### src/rtl/shift_pkg.sv
// Shared constants for the sequential right-shift unit: mode codes and FSM states.
package shift_pkg;

    localparam logic [1:0] MODE_LSR = 2'b00;
    localparam logic [1:0] MODE_ROR = 2'b01;
    localparam logic [1:0] MODE_RRC = 2'b10;
    localparam logic [1:0] MODE_ASR = 2'b11;

    typedef enum logic [1:0] {
        IDLE  = 2'b00,
        SHIFT = 2'b01,
        DONE  = 2'b10
    } state_t;

endpackage

### src/rtl/shift_right_step.sv
// One single-bit right-shift step; the mode only decides what enters the MSB.
module shift_right_step
    import shift_pkg::*;
#(
    parameter int WIDTH = 8
) (
    input  logic [1:0]       mode,
    input  logic [WIDTH-1:0] w,
    input  logic             c,
    output logic [WIDTH-1:0] w_next,
    output logic             c_next
);

    logic msb;

    always_comb begin
        msb = 1'b0;
        case (mode)
            MODE_LSR: msb = 1'b0;
            MODE_ROR: msb = w[0];
            MODE_RRC: msb = c;
            MODE_ASR: msb = w[WIDTH-1];
            default:  msb = 1'b0;
        endcase
    end

    assign w_next = {msb, w[WIDTH-1:1]};
    assign c_next = w[0];

endmodule

### src/rtl/shift_right_seq.sv
// Multi-cycle right shifter: start/busy/done handshake, one bit position per clock.
module shift_right_seq
    import shift_pkg::*;
#(
    parameter int WIDTH = 8,
    parameter int SHW   = 4
) (
    input  logic             clk,
    input  logic             rst,
    input  logic             start,
    input  logic [1:0]       mode,
    input  logic [WIDTH-1:0] x,
    input  logic [SHW-1:0]   amount,
    input  logic             cin,
    output logic             busy,
    output logic             done,
    output logic [WIDTH-1:0] f,
    output logic             cout
);

    state_t           state, state_n;
    logic [SHW-1:0]   cnt;
    logic [1:0]       mode_q;
    logic [WIDTH-1:0] w, w_step;
    logic             c, c_step;
    logic             load, step;

    shift_right_step #(.WIDTH(WIDTH)) u_step (
        .mode   (mode_q),
        .w      (w),
        .c      (c),
        .w_next (w_step),
        .c_next (c_step)
    );

    always_comb begin
        state_n = state;
        load    = 1'b0;
        step    = 1'b0;
        case (state)
            IDLE: if (start) begin
                load    = 1'b1;
                state_n = SHIFT;
            end
            SHIFT: begin
                if (cnt != '0) step = 1'b1;
                else           state_n = DONE;
            end
            // DONE accepts a new request directly so back-to-back ops have no bubble
            DONE: begin
                load    = start;
                state_n = start ? SHIFT : IDLE;
            end
            default: state_n = IDLE;
        endcase
    end

    always_ff @(posedge clk or posedge rst) begin
        if (rst) begin
            state  <= IDLE;
            cnt    <= '0;
            mode_q <= MODE_LSR;
            w      <= '0;
            c      <= 1'b0;
        end else begin
            state <= state_n;
            if (load) begin
                w      <= x;
                c      <= cin;
                cnt    <= amount;
                mode_q <= mode;
            end else if (step) begin
                w   <= w_step;
                c   <= c_step;
                cnt <= cnt - SHW'(1);
            end
        end
    end

    assign busy = (state == SHIFT);
    assign done = (state == DONE);
    assign f    = w;
    assign cout = c;

endmodule
### config.mk
export PLATFORM = asap7
export DESIGN_NAME = shift_right_seq
export DESIGN_NICKNAME = d
export VERILOG_FILES = /design/src/rtl/shift_pkg.sv /design/src/rtl/shift_right_step.sv /design/src/rtl/shift_right_seq.sv
export SDC_FILE = /design/constraint.sdc
export NUM_CORES = 1
export LEC_CHECK = 0
export BUFFER_PORTS_ARGS = -buffer_cell BUFx2_ASAP7_75t_R
export CAP_MARGIN = 20
export CORE_MARGIN = 2.5
export CORE_UTILIZATION = 56
export CORNER = BC
export DETAILED_ROUTE_END_ITERATION = 10
export PLACE_DENSITY = 0.85
export SLEW_MARGIN = 25
export SYNTH_ARGS = -nofsm -noshare
export SYNTH_HDL_FRONTEND = slang
export SYNTH_SLANG_ARGS = --single-unit
export TNS_END_PERCENT = 100
### constraint.sdc
# times in ps, capacitances in fF
create_clock -name clk -period 265 [get_ports clk]
set_input_delay 26.5 -clock clk [delete_from_list [all_inputs] [get_ports clk]]
set_output_delay 26.5 -clock clk [all_outputs]
set_load 2 [all_outputs]
Yosys cells after proc, flatten, opt, wreduce, memory -nomap -nowiden
Cells that the tools add are included.
Widths: inputs -> output; s select.
{"block": "word_totals", "reg_bits": 17, "input_bits": 18, "out_inout_bits": 11, "word_cells": 36}
{"block": "classes", "add_sub_neg": 1, "eq_ne": 8, "muxes": 15, "n_reduce_logical": 6}
{"op": "$mux 8", "n": 2}
{"op": "$mux 4", "n": 2}
{"op": "$eq 2x2->1 const B", "n": 3}
{"op": "$mux 1", "n": 6}
{"op": "$ne 2x2->1 const B", "n": 3}
{"op": "$pmux 2 s3", "n": 1}
{"op": "$eq 2x1->1 const B", "n": 2}
{"op": "$logic_not 2->1", "n": 2}
{"op": "$mux 2", "n": 2}
{"op": "$reduce_and 2->1", "n": 2}
{"op": "$reduce_bool 4->1", "n": 1}
{"op": "$sub 4x1->4 const B", "n": 1}
{"op": "$pmux 1 s3", "n": 1}
{"op": "$pmux 1 s2", "n": 1}
{"op": "$reduce_bool 2->1", "n": 1}

Depth between registers and ports, before layout
Gate-level depths: netlist (run 1).
{"block": "depth", "word_depth": 5, "depth_mapped": 6, "ltp_nobuf": 4}

Cells and area by module
Synthesis (run 1) repeated with hierarchy kept, for this count alone.
{"block": "unflattened", "hier_cells": 116, "area_unflattened_um2": 14.828}
{"mod": "shift_right_seq", "instances": 1, "cells_each": 101, "area_each_um2": 13.661, "seq_area_each_um2": 6.444}
{"mod": "shift_right_step", "instances": 1, "cells_each": 15, "area_each_um2": 1.166, "seq_area_each_um2": 0.000}

Least setup slack after synthesis (run 1)
No wires, ideal clock.
{"block": "synth_timing", "kind": "register -> register", "startpoint": "register cnt[0]", "endpoint": "register w[4], in the netlist f[4]", "setup_time_ps": 14.9, "arrival_ps": 151.6, "required_time_ps": 250.1, "setup_slack_ps": 98.5, "stages_incl_launch_ff": 7, "path_buffers": 2, "period_less_slack_ps": 166.5, "cell_sequence": "DFFASRHQNx1 AND4x2 OR3x1 BUFx6f BUFx12f OA21x2 AO32x1"}
{"block": "synth_between", "elab_chain_len": 4}
{"item": "start, declared", "line": "shift_right_seq.sv:22", "text": "logic [SHW-1:0] cnt;"}
{"item": "start signal, assigned", "line": "shift_right_seq.sv:70", "text": "cnt <= amount;"}
{"item": "start signal, assigned", "line": "shift_right_seq.sv:75", "text": "cnt <= cnt - SHW'(1);"}
{"item": "$reduce_bool 4->1", "line": "shift_right_seq.sv:46", "text": "if (cnt != '0) step = 1'b1;"}
{"item": "$mux 1", "line": "shift_right_seq.sv:46"}
{"item": "$mux 1", "line": "shift_right_seq.sv:40", "text": "case (state)"}
{"item": "$reduce_bool 2->1 (no line)"}
{"item": "end signal, assigned", "line": "shift_right_seq.sv:73", "text": "w <= w_step;"}
{"item": "end, declared", "line": "shift_right_seq.sv:24", "text": "logic [WIDTH-1:0] w, w_step;"}
No other way between the ends.
A chain may end at the register's enable or synchronous reset.

Final worst setup path (run 1)
{"block": "layout_timing", "startpoint": "register cnt[0]", "endpoint": "register w[1], in the netlist f[1]"}
The elaborated chain is that of the path after synthesis.

==> results.md, run 1 <==
* Initial Util at 61.5%
* Achievable clock frequency at 4960 MHz
* Routed wl M3 at 157 um
* Full die area at 99.6 um2
* Status: finished, final reports clean
* #FFs+latches synth at 17
* M2 WL at 98 um
* Hold Vio Cnt, Final at 0
* Area of the core at 22.6 um2
* Die width at 9.98 um
* # clock sinks at 17
* RSZ-0062 raised after global routing: no
* Slew Limit Fails at 0
* Hold Buf Count CTS at 0
* Vias in the first global route at 1044
* Io pins at 29
* Synthesized area at 13.9 um2
* Synth top area share at 46.4%
* Max-Cap Viols at 0
* Post-synthesis cell type with the largest combined area: DFFASRHQNx1
* GRT Util Overall at 3.80%
* Setup bufs post-CTS at 0
* Share of layout cells above drive strength 1 at 38.7%
* Initial drt markers at 37
* Main flop type after synthesis: DFFASRHQNx1
* DR vias/cell at 6.05
* Root buffer cell: BUFx2
* Finished Cell Area at 17.1 um2
* Worst Path Required at 285 ps
* Drc violations at 0
* Sequential area share after synthesis at 46.4%
* Largest net degree at the start of global routing at 22
* Htree depth at 1
* Final HPWL from detailed placement at 246 um
* IO buf count at 28
* Rel. slew slack at 61.6%
* Cell variety after synth at 24
* Die height at 9.98 um
* Post-Syn Instances at 101
* Worst-skew pair later-pin latency at 32 ps
* Worst-path maximum fanout at 17
* Leak at 0.00772 uW
* Final setup violation count at 0
* Final ANT Viol Nets at 0
* Ant diodes at 0
* CTS Buf Count at 3
* Worst Setup Path Type: reg -> reg
* M4 Routed Length at 36 um
* Setup TNS at 0 ps
* Top cells by area in the synthesized netlist: DFFASRHQNx1 46%, OA21x2 8.8%, AO32x1 8.4%
* Synth-to-Final Area Change at 23.4%
* First-pass GRT wire length at 488 um
* Syn_area_per_cell at 0.137 um2
* Fin crit share at 76.1%
* CTS max path bufs at 2
* Post-layout net count at 161
* Worst-margin pin slew at 123 ps
* Mean routed wirelength per cell at 1.76 um
* CTS tree: done
* Power per cell area at 36800 nW/um2
* Hold Crit Class: in -> reg
* Worst hold margin at 3.21 ps
* Data arrival, critical path at 222 ps
* TritonRoute pass-1 iters at 4
* Clock Skew at 2.03 ps
* Std cell rows at 17
* Post-CTS resize count at 0
* Clock slew at reported path FFs at 21 ps
* Post-synth ARST share at 100%
* VDD IR max at 13.8 mV
* CP endpoint kind: register
* Critical path launch point type: register
* Min cycle time layout at 202 ps
* Post-layout util at 76.0%
* Placed Area at 16.8 um2
* Total gr overflow at 0
* Yosys warning count at 1
* Post-Route WL at 310 um
* GPL Wtd Cong at 0.466
* Fillers at 124
* Routed via count at 1065
## area by class of cell
type / instances / area, um2 / area share, %
tie cells: 17 / 0.744 / 4.34
flip-flops and latches: 17 / 6.44 / 37.6
inverters: 19 / 0.831 / 4.85
clock buffers: 4 / 0.292 / 1.70
well taps: 34 / 0.991 / 5.79
repair buffers: 29 / 2.13 / 12.4
multi-input cells: 56 / 5.70 / 33.3
## cells in the mapped netlist, types with 2 or more instances
library cell / number
AND2x2: 3
NAND2x1: 12
OR2x2: 2
AND3x1: 3
AOI21x1: 2
AO32x1: 10
NOR2x1: 2
OA21x2: 12
BUFx2: 5
DFFASRHQNx1: 17
INVx1: 19
OR4x2: 2
## power by group
part           leakage, uW  total [uW]  internal, uW  switching (uW)
registers          0.00201         222           174            47.8
clock network     0.000174        50.1          20.2            29.9
logic              0.00553         359           188             171
total              0.00772         631           382             249
## state kept, by name, summed over array words and instances (netlist names)
name	flops
f	8
cout	1
cnt	4
mode_q	2
state	2
## stage by stage
stage          std cells  setup slack [ps]  power (uW)
2_1_floorplan        117              98.5         551
3_3_place_gp         172              71.8         577
3_5_place_dp         172              68.4         585
4_1_cts              176              65.5         633
5_1_grt              176              59.2         654
6_report             176              63.2         631
## cell families (layout without fill, tap and decap cells)
group / Yosys count / after routing / share of synthesized area [%]
AOI/OAI and AO/OA: 27 / 27 / 21.4
buffers and inverters: 27 / 52 / 12.2
DFF: 17 / 17 / 46.4
and+or+nand+nor: 28 / 28 / 18.5
other: 1 / 17 / 0.315
xor gates and xnor gates: 1 / 1 / 1.16
## path summary, 6_finish.rpt
| check | start | to | cells past startpoint | slack, ps |
|---|---|---|---|---|
| worst max-delay path | cnt[0]$_DFFE_PP0P_ | f[1]$_DFFE_PP0P_ | 4 | 63 |
| worst min-delay path | amount[3] | cnt[3]$_DFFE_PP0P_ | 3 | 3 |
| worst max register to register | cnt[0]$_DFFE_PP0P_ | f[1]$_DFFE_PP0P_ | 4 | 63 |
| worst min register to register | cnt[3]$_DFFE_PP0P_ | cnt[3]$_DFFE_PP0P_ | 1 | 42 |
| max in group asynchronous | rst | state[1]$_DFFE_PP0P_ | 2 | 233 |
| min in group asynchronous | rst | f[5]$_DFFE_PP0P_ | 2 | 15 |
## cells in the final DEF, fill, tap and decap left out, types with 3 or more instances in the layout
master       netlist  layout
AND2x2             3       3
AND3x1             3       3
AO32x1            10      10
BUFx2              5      32
DFFASRHQNx1       17      17
INVx1             19      19
NAND2x1           12      12
OA21x2            12      12
TIEHIx1            1      17
## critical path: stages (launching register included)
cell and delay [ps]:
DFFASRHQNx1 51, AND4x2 33, OR3x1 56, OA21x2 29, AO32x1 18
## layer usage
metal	part of all wire [%]	vias to the layer above	GRT usage, %
M3	51	69	7.62
M7	0	-	0
M2	32	572	7.01
M5	5.5	0	1.68
M1	-	402	-
M6	0	0	0
M4	12	22	2.23
No activity file was read; power rests on OpenSTA's default activity.
==> run 2, diff against run 1 <==
ABC_AREA = 1   (was default)
CORE_ASPECT_RATIO = 0.5   (was default)
CORE_UTILIZATION = 48   (was 56)
PLACE_DENSITY = 0.76   (was 0.85)
clock period = 184 ps   (was 265 ps; I/O delays follow)
==> results.md, run 2 <==
* Routed via count at 1035 (was 1065)
* Post-Syn Instances at 115 (was 101)
* Post-Route WL at 287 um (was 310 um)
* Initial Util at 51.4% (was 61.5%)
* RSZ-0062 raised after global routing: no (unchanged)
* VDD IR max at 11.6 mV (was 13.8 mV)
* #FFs+latches synth at 17 (unchanged)
* Setup WS pre-CTS at 17.7 ps (was 68.4 ps)
* Final setup violation count at 0 (unchanged)
* Setup TNS at 0 ps (unchanged)
* Power per cell area at 51500 nW/um2 (was 36800 nW/um2)
* Share of layout cells above drive strength 1 at 29.9% (was 38.7%)
* Post-synthesis cell type with the largest combined area: DFFASRHQNx1 (unchanged)
* GPL Wtd Cong at 0.509 (was 0.466)
* Main flop type after synthesis: DFFASRHQNx1 (unchanged)
* Worst-margin pin slew at 102 ps (was 123 ps)
* Max incr delay on CP at 62 ps (was 56 ps)
* Top cells by area in the synthesized netlist: DFFASRHQNx1 42%, OAI21x1 14%, NAND2x1 11% (was DFFASRHQNx1 46%, OA21x2 8.8%, AO32x1 8.4%)
* Delay-heaviest family, CP: flip-flops (was simple AND/OR/NAND/NOR gates)
* Data arrival, critical path at 189 ps (was 222 ps)
* Slew Limit Fails at 0 (unchanged)
* Fin crit share at 92.4% (was 76.1%)
* Synth-to-Final Area Change at 25.1% (was 23.4%)
* Overall power at 1000 uW (was 631 uW)
* CTS tree: done (unchanged)
* Max-Cap Viols at 0 (unchanged)
* Syn_area_per_cell at 0.135 um2 (was 0.137 um2)
* Post-synth ARST share at 100% (unchanged)
* CTS Buf Count at 3 (unchanged)
* Worst path slowest cell: DFFASRHQNx1 (was OR3x1)
* Status: finished, final reports clean (unchanged)
* GRT Util Overall at 3.25% (was 3.80%)
* Yosys warning count at 1 (unchanged)
* Commonest cells in the netlist: 19 x NAND2x1, 18 x OAI21x1, 17 x DFFASRHQNx1 (was 19 x INVx1, 17 x DFFASRHQNx1, 12 x NAND2x1, 12 x OA21x2, 10 x AO32x1)
* CTS max path bufs at 2 (unchanged)
* Largest net degree at the start of global routing at 18 (was 22)
* Finished Cell Area at 19.4 um2 (was 17.1 um2)
* TritonRoute pass-1 iters at 2 (was 4)
* Worst-path cell chain: NAND2x2, INVx4, AOI21x1, BUFx6f, NAND2x1, OAI21x1 (was AND4x2, OR3x1, OA21x2, AO32x1)
* Count leader, synth: NAND2x1 (was INVx1)
* Worst Setup Path Type: reg -> reg (unchanged)
* Area of the core at 30.2 um2 (was 22.6 um2)
* Io pins at 29 (unchanged)
* Placed Area at 19.0 um2 (was 16.8 um2)
* DR vias/cell at 5.39 (was 6.05)
* Die height at 9.02 um (was 9.98 um)
* Cell variety after synth at 17 (was 24)
* Final ANT Viol Nets at 0 (unchanged)
* Mean routed wirelength per cell at 1.49 um (was 1.76 um)
* Achievable clock frequency at 5880 MHz (was 4960 MHz)
* Post-Layout Cell Count at 192 (was 176)
* Placed cells at 186 (was 172)
* Clock slew at reported path FFs at 23 ps (was 21 ps)
* Final WS setup at 14.0 ps (was 63.2 ps)
* Post-CTS resize count at 0 (unchanged)
* Commonest non-fill, non-tap cell in the layout: BUFx2 (unchanged)
* Hold Vio Cnt, Final at 0 (unchanged)
* Clock Skew at 3.05 ps (was 2.03 ps)
* First-pass GRT wire length at 477 um (was 488 um)
* Rel. slew slack at 68.0% (was 61.6%)
* IO buf count at 28 (unchanged)
* Full die area at 118 um2 (was 99.6 um2)
* Synth top area share at 41.5% (was 46.4%)
* Leak at 0.00895 uW (was 0.00772 uW)
* CP bufs+invs at 2 (was 0)
* Initial drt markers at 20 (was 37)
* Total gr overflow at 0 (unchanged)
* Commonest cells after routing, fill and taps aside: 34 x BUFx2, 19 x NAND2x1, 18 x OAI21x1, 17 x DFFASRHQNx1, 17 x TIEHIx1 (was 32 x BUFx2, 19 x INVx1, 17 x DFFASRHQNx1, 17 x TIEHIx1)
* Worst-path maximum fanout at 17 (unchanged)
* Ant diodes at 0 (unchanged)
* # clock sinks at 17 (unchanged)
* Worst Path Required at 203 ps (was 285 ps)
* Vias in the first global route at 1006 (was 1044)
* Sequential area share after synthesis at 41.5% (was 46.4%)
* Flip-flop count of the largest register, all copies and words added at 8 (unchanged)
* CP endpoint kind: register (unchanged)
* Critical path launch point type: register (unchanged)
* Htree depth at 1 (unchanged)
* Die width at 13.0 um (was 9.98 um)
* Min cycle time layout at 170 ps (was 202 ps)
* Root buffer cell: BUFx2 (unchanged)
* Final HPWL from detailed placement at 244 um (was 246 um)
* Drc violations at 0 (unchanged)
* Hold Crit Class: in -> reg (unchanged)
* Worst-skew pair later-pin latency at 33 ps (was 32 ps)
* Std cell rows at 14 (was 17)
* Post-layout net count at 183 (was 161)
* Synthesized area at 15.5 um2 (was 13.9 um2)
-- run 2: cell count changes in the layout (fill, tap and decap cells not counted), sizes merged, moves of 2 or more --
cell	change
NOR2	+10
BUF	+5
NAND2	+11
AO21	+9
OR2	-2
AO32	-10
OAI21	+18
OR4	-3
INV	-3
AND4	-2
OA21	-12
AOI21	+2
-- run 2: worst paths after layout --
path | startpoint | to | slack [ps] | cells past startpoint
min in group asynchronous | rst | f[7]$_DFFE_PP0P_ | 5 | 2
max in group asynchronous | rst | state[1]$_DFFE_PP0P_ | 160 | 2
min | mode[1] | mode_q[1]$_DFFE_PP0P_ | 5 | 3
min reg2reg | cout$_DFFE_PP0P_ | cout$_DFFE_PP0P_ | 39 | 1
max | state[0]$_DFFE_PP0P_ | f[2]$_DFFE_PP0P_ | 14 | 6
max reg2reg | state[0]$_DFFE_PP0P_ | f[2]$_DFFE_PP0P_ | 14 | 6
-- run 2: final cells by class --
cell class              count  area (um2)
repair buffers             34        2.60
inverters                  16       0.744
clock buffers               4       0.292
fillers                   185        10.8
tie cells                  17       0.744
flip-flops and latches     17        6.44
well taps                  28       0.816
multi-input cells          76        7.79
-- run 2: logic make-up after synthesis --
| group | Yosys count | share of synthesized area [%] |
|---|---|---|
| xor gates and xnor gates | 2 | 2.07 |
| and+or+nand+nor | 41 | 25.0 |
| DFF | 17 | 41.5 |
| buffers and inverters | 21 | 8.08 |
| AOI/OAI and AO/OA | 33 | 23.1 |
| other | 1 | 0.282 |
-- run 2: power breakdown --
part / leakage, uW / switching [uW] / total [uW] / internal, uW
logic: 0.00684 / 368 / 623 / 255
clock network: 0.000174 / 43.5 / 72.6 / 29.1
registers: 0.00194 / 66.2 / 305 / 239
-- run 2: per-layer routing --
metal  share of wire [%]  global-route usage, %  routed length (um)  vias to the layer above
M1                     -                      -                   -                      440
M2                    35                   6.28                 100                      526
M3                    44                   5.95                 127                       49
M4                    11                   1.82                  33                       20
M5                   9.1                   1.98                  26                        0
M6                     0                      0                   0                        0
M7                     0                      0                   0                        -
-- run 2: worst register-to-register path: stages, from the launching register on --
cell,delay [ps]
DFFASRHQNx1,62
NAND2x2,23
INVx4,12
AOI21x1,13
BUFx6f,23
NAND2x1,16
OAI21x1,7
-- run 2: timing repair --
item | 4_1_cts | 5_1_grt
hold endpoints to repair | 2 | 0
hold buffers | 2 | 0
setup buffers | 0 | 0
-- run 2: per-stage QoR --
stage	hold slack, ps	utilization [%]
final	5.03	64.3
after global routing	3.67	64.3
after CTS	4.52	64.3
after detailed placement	33.4	62.8
after global placement	33.3	62.8
after floorplan	20.8	-
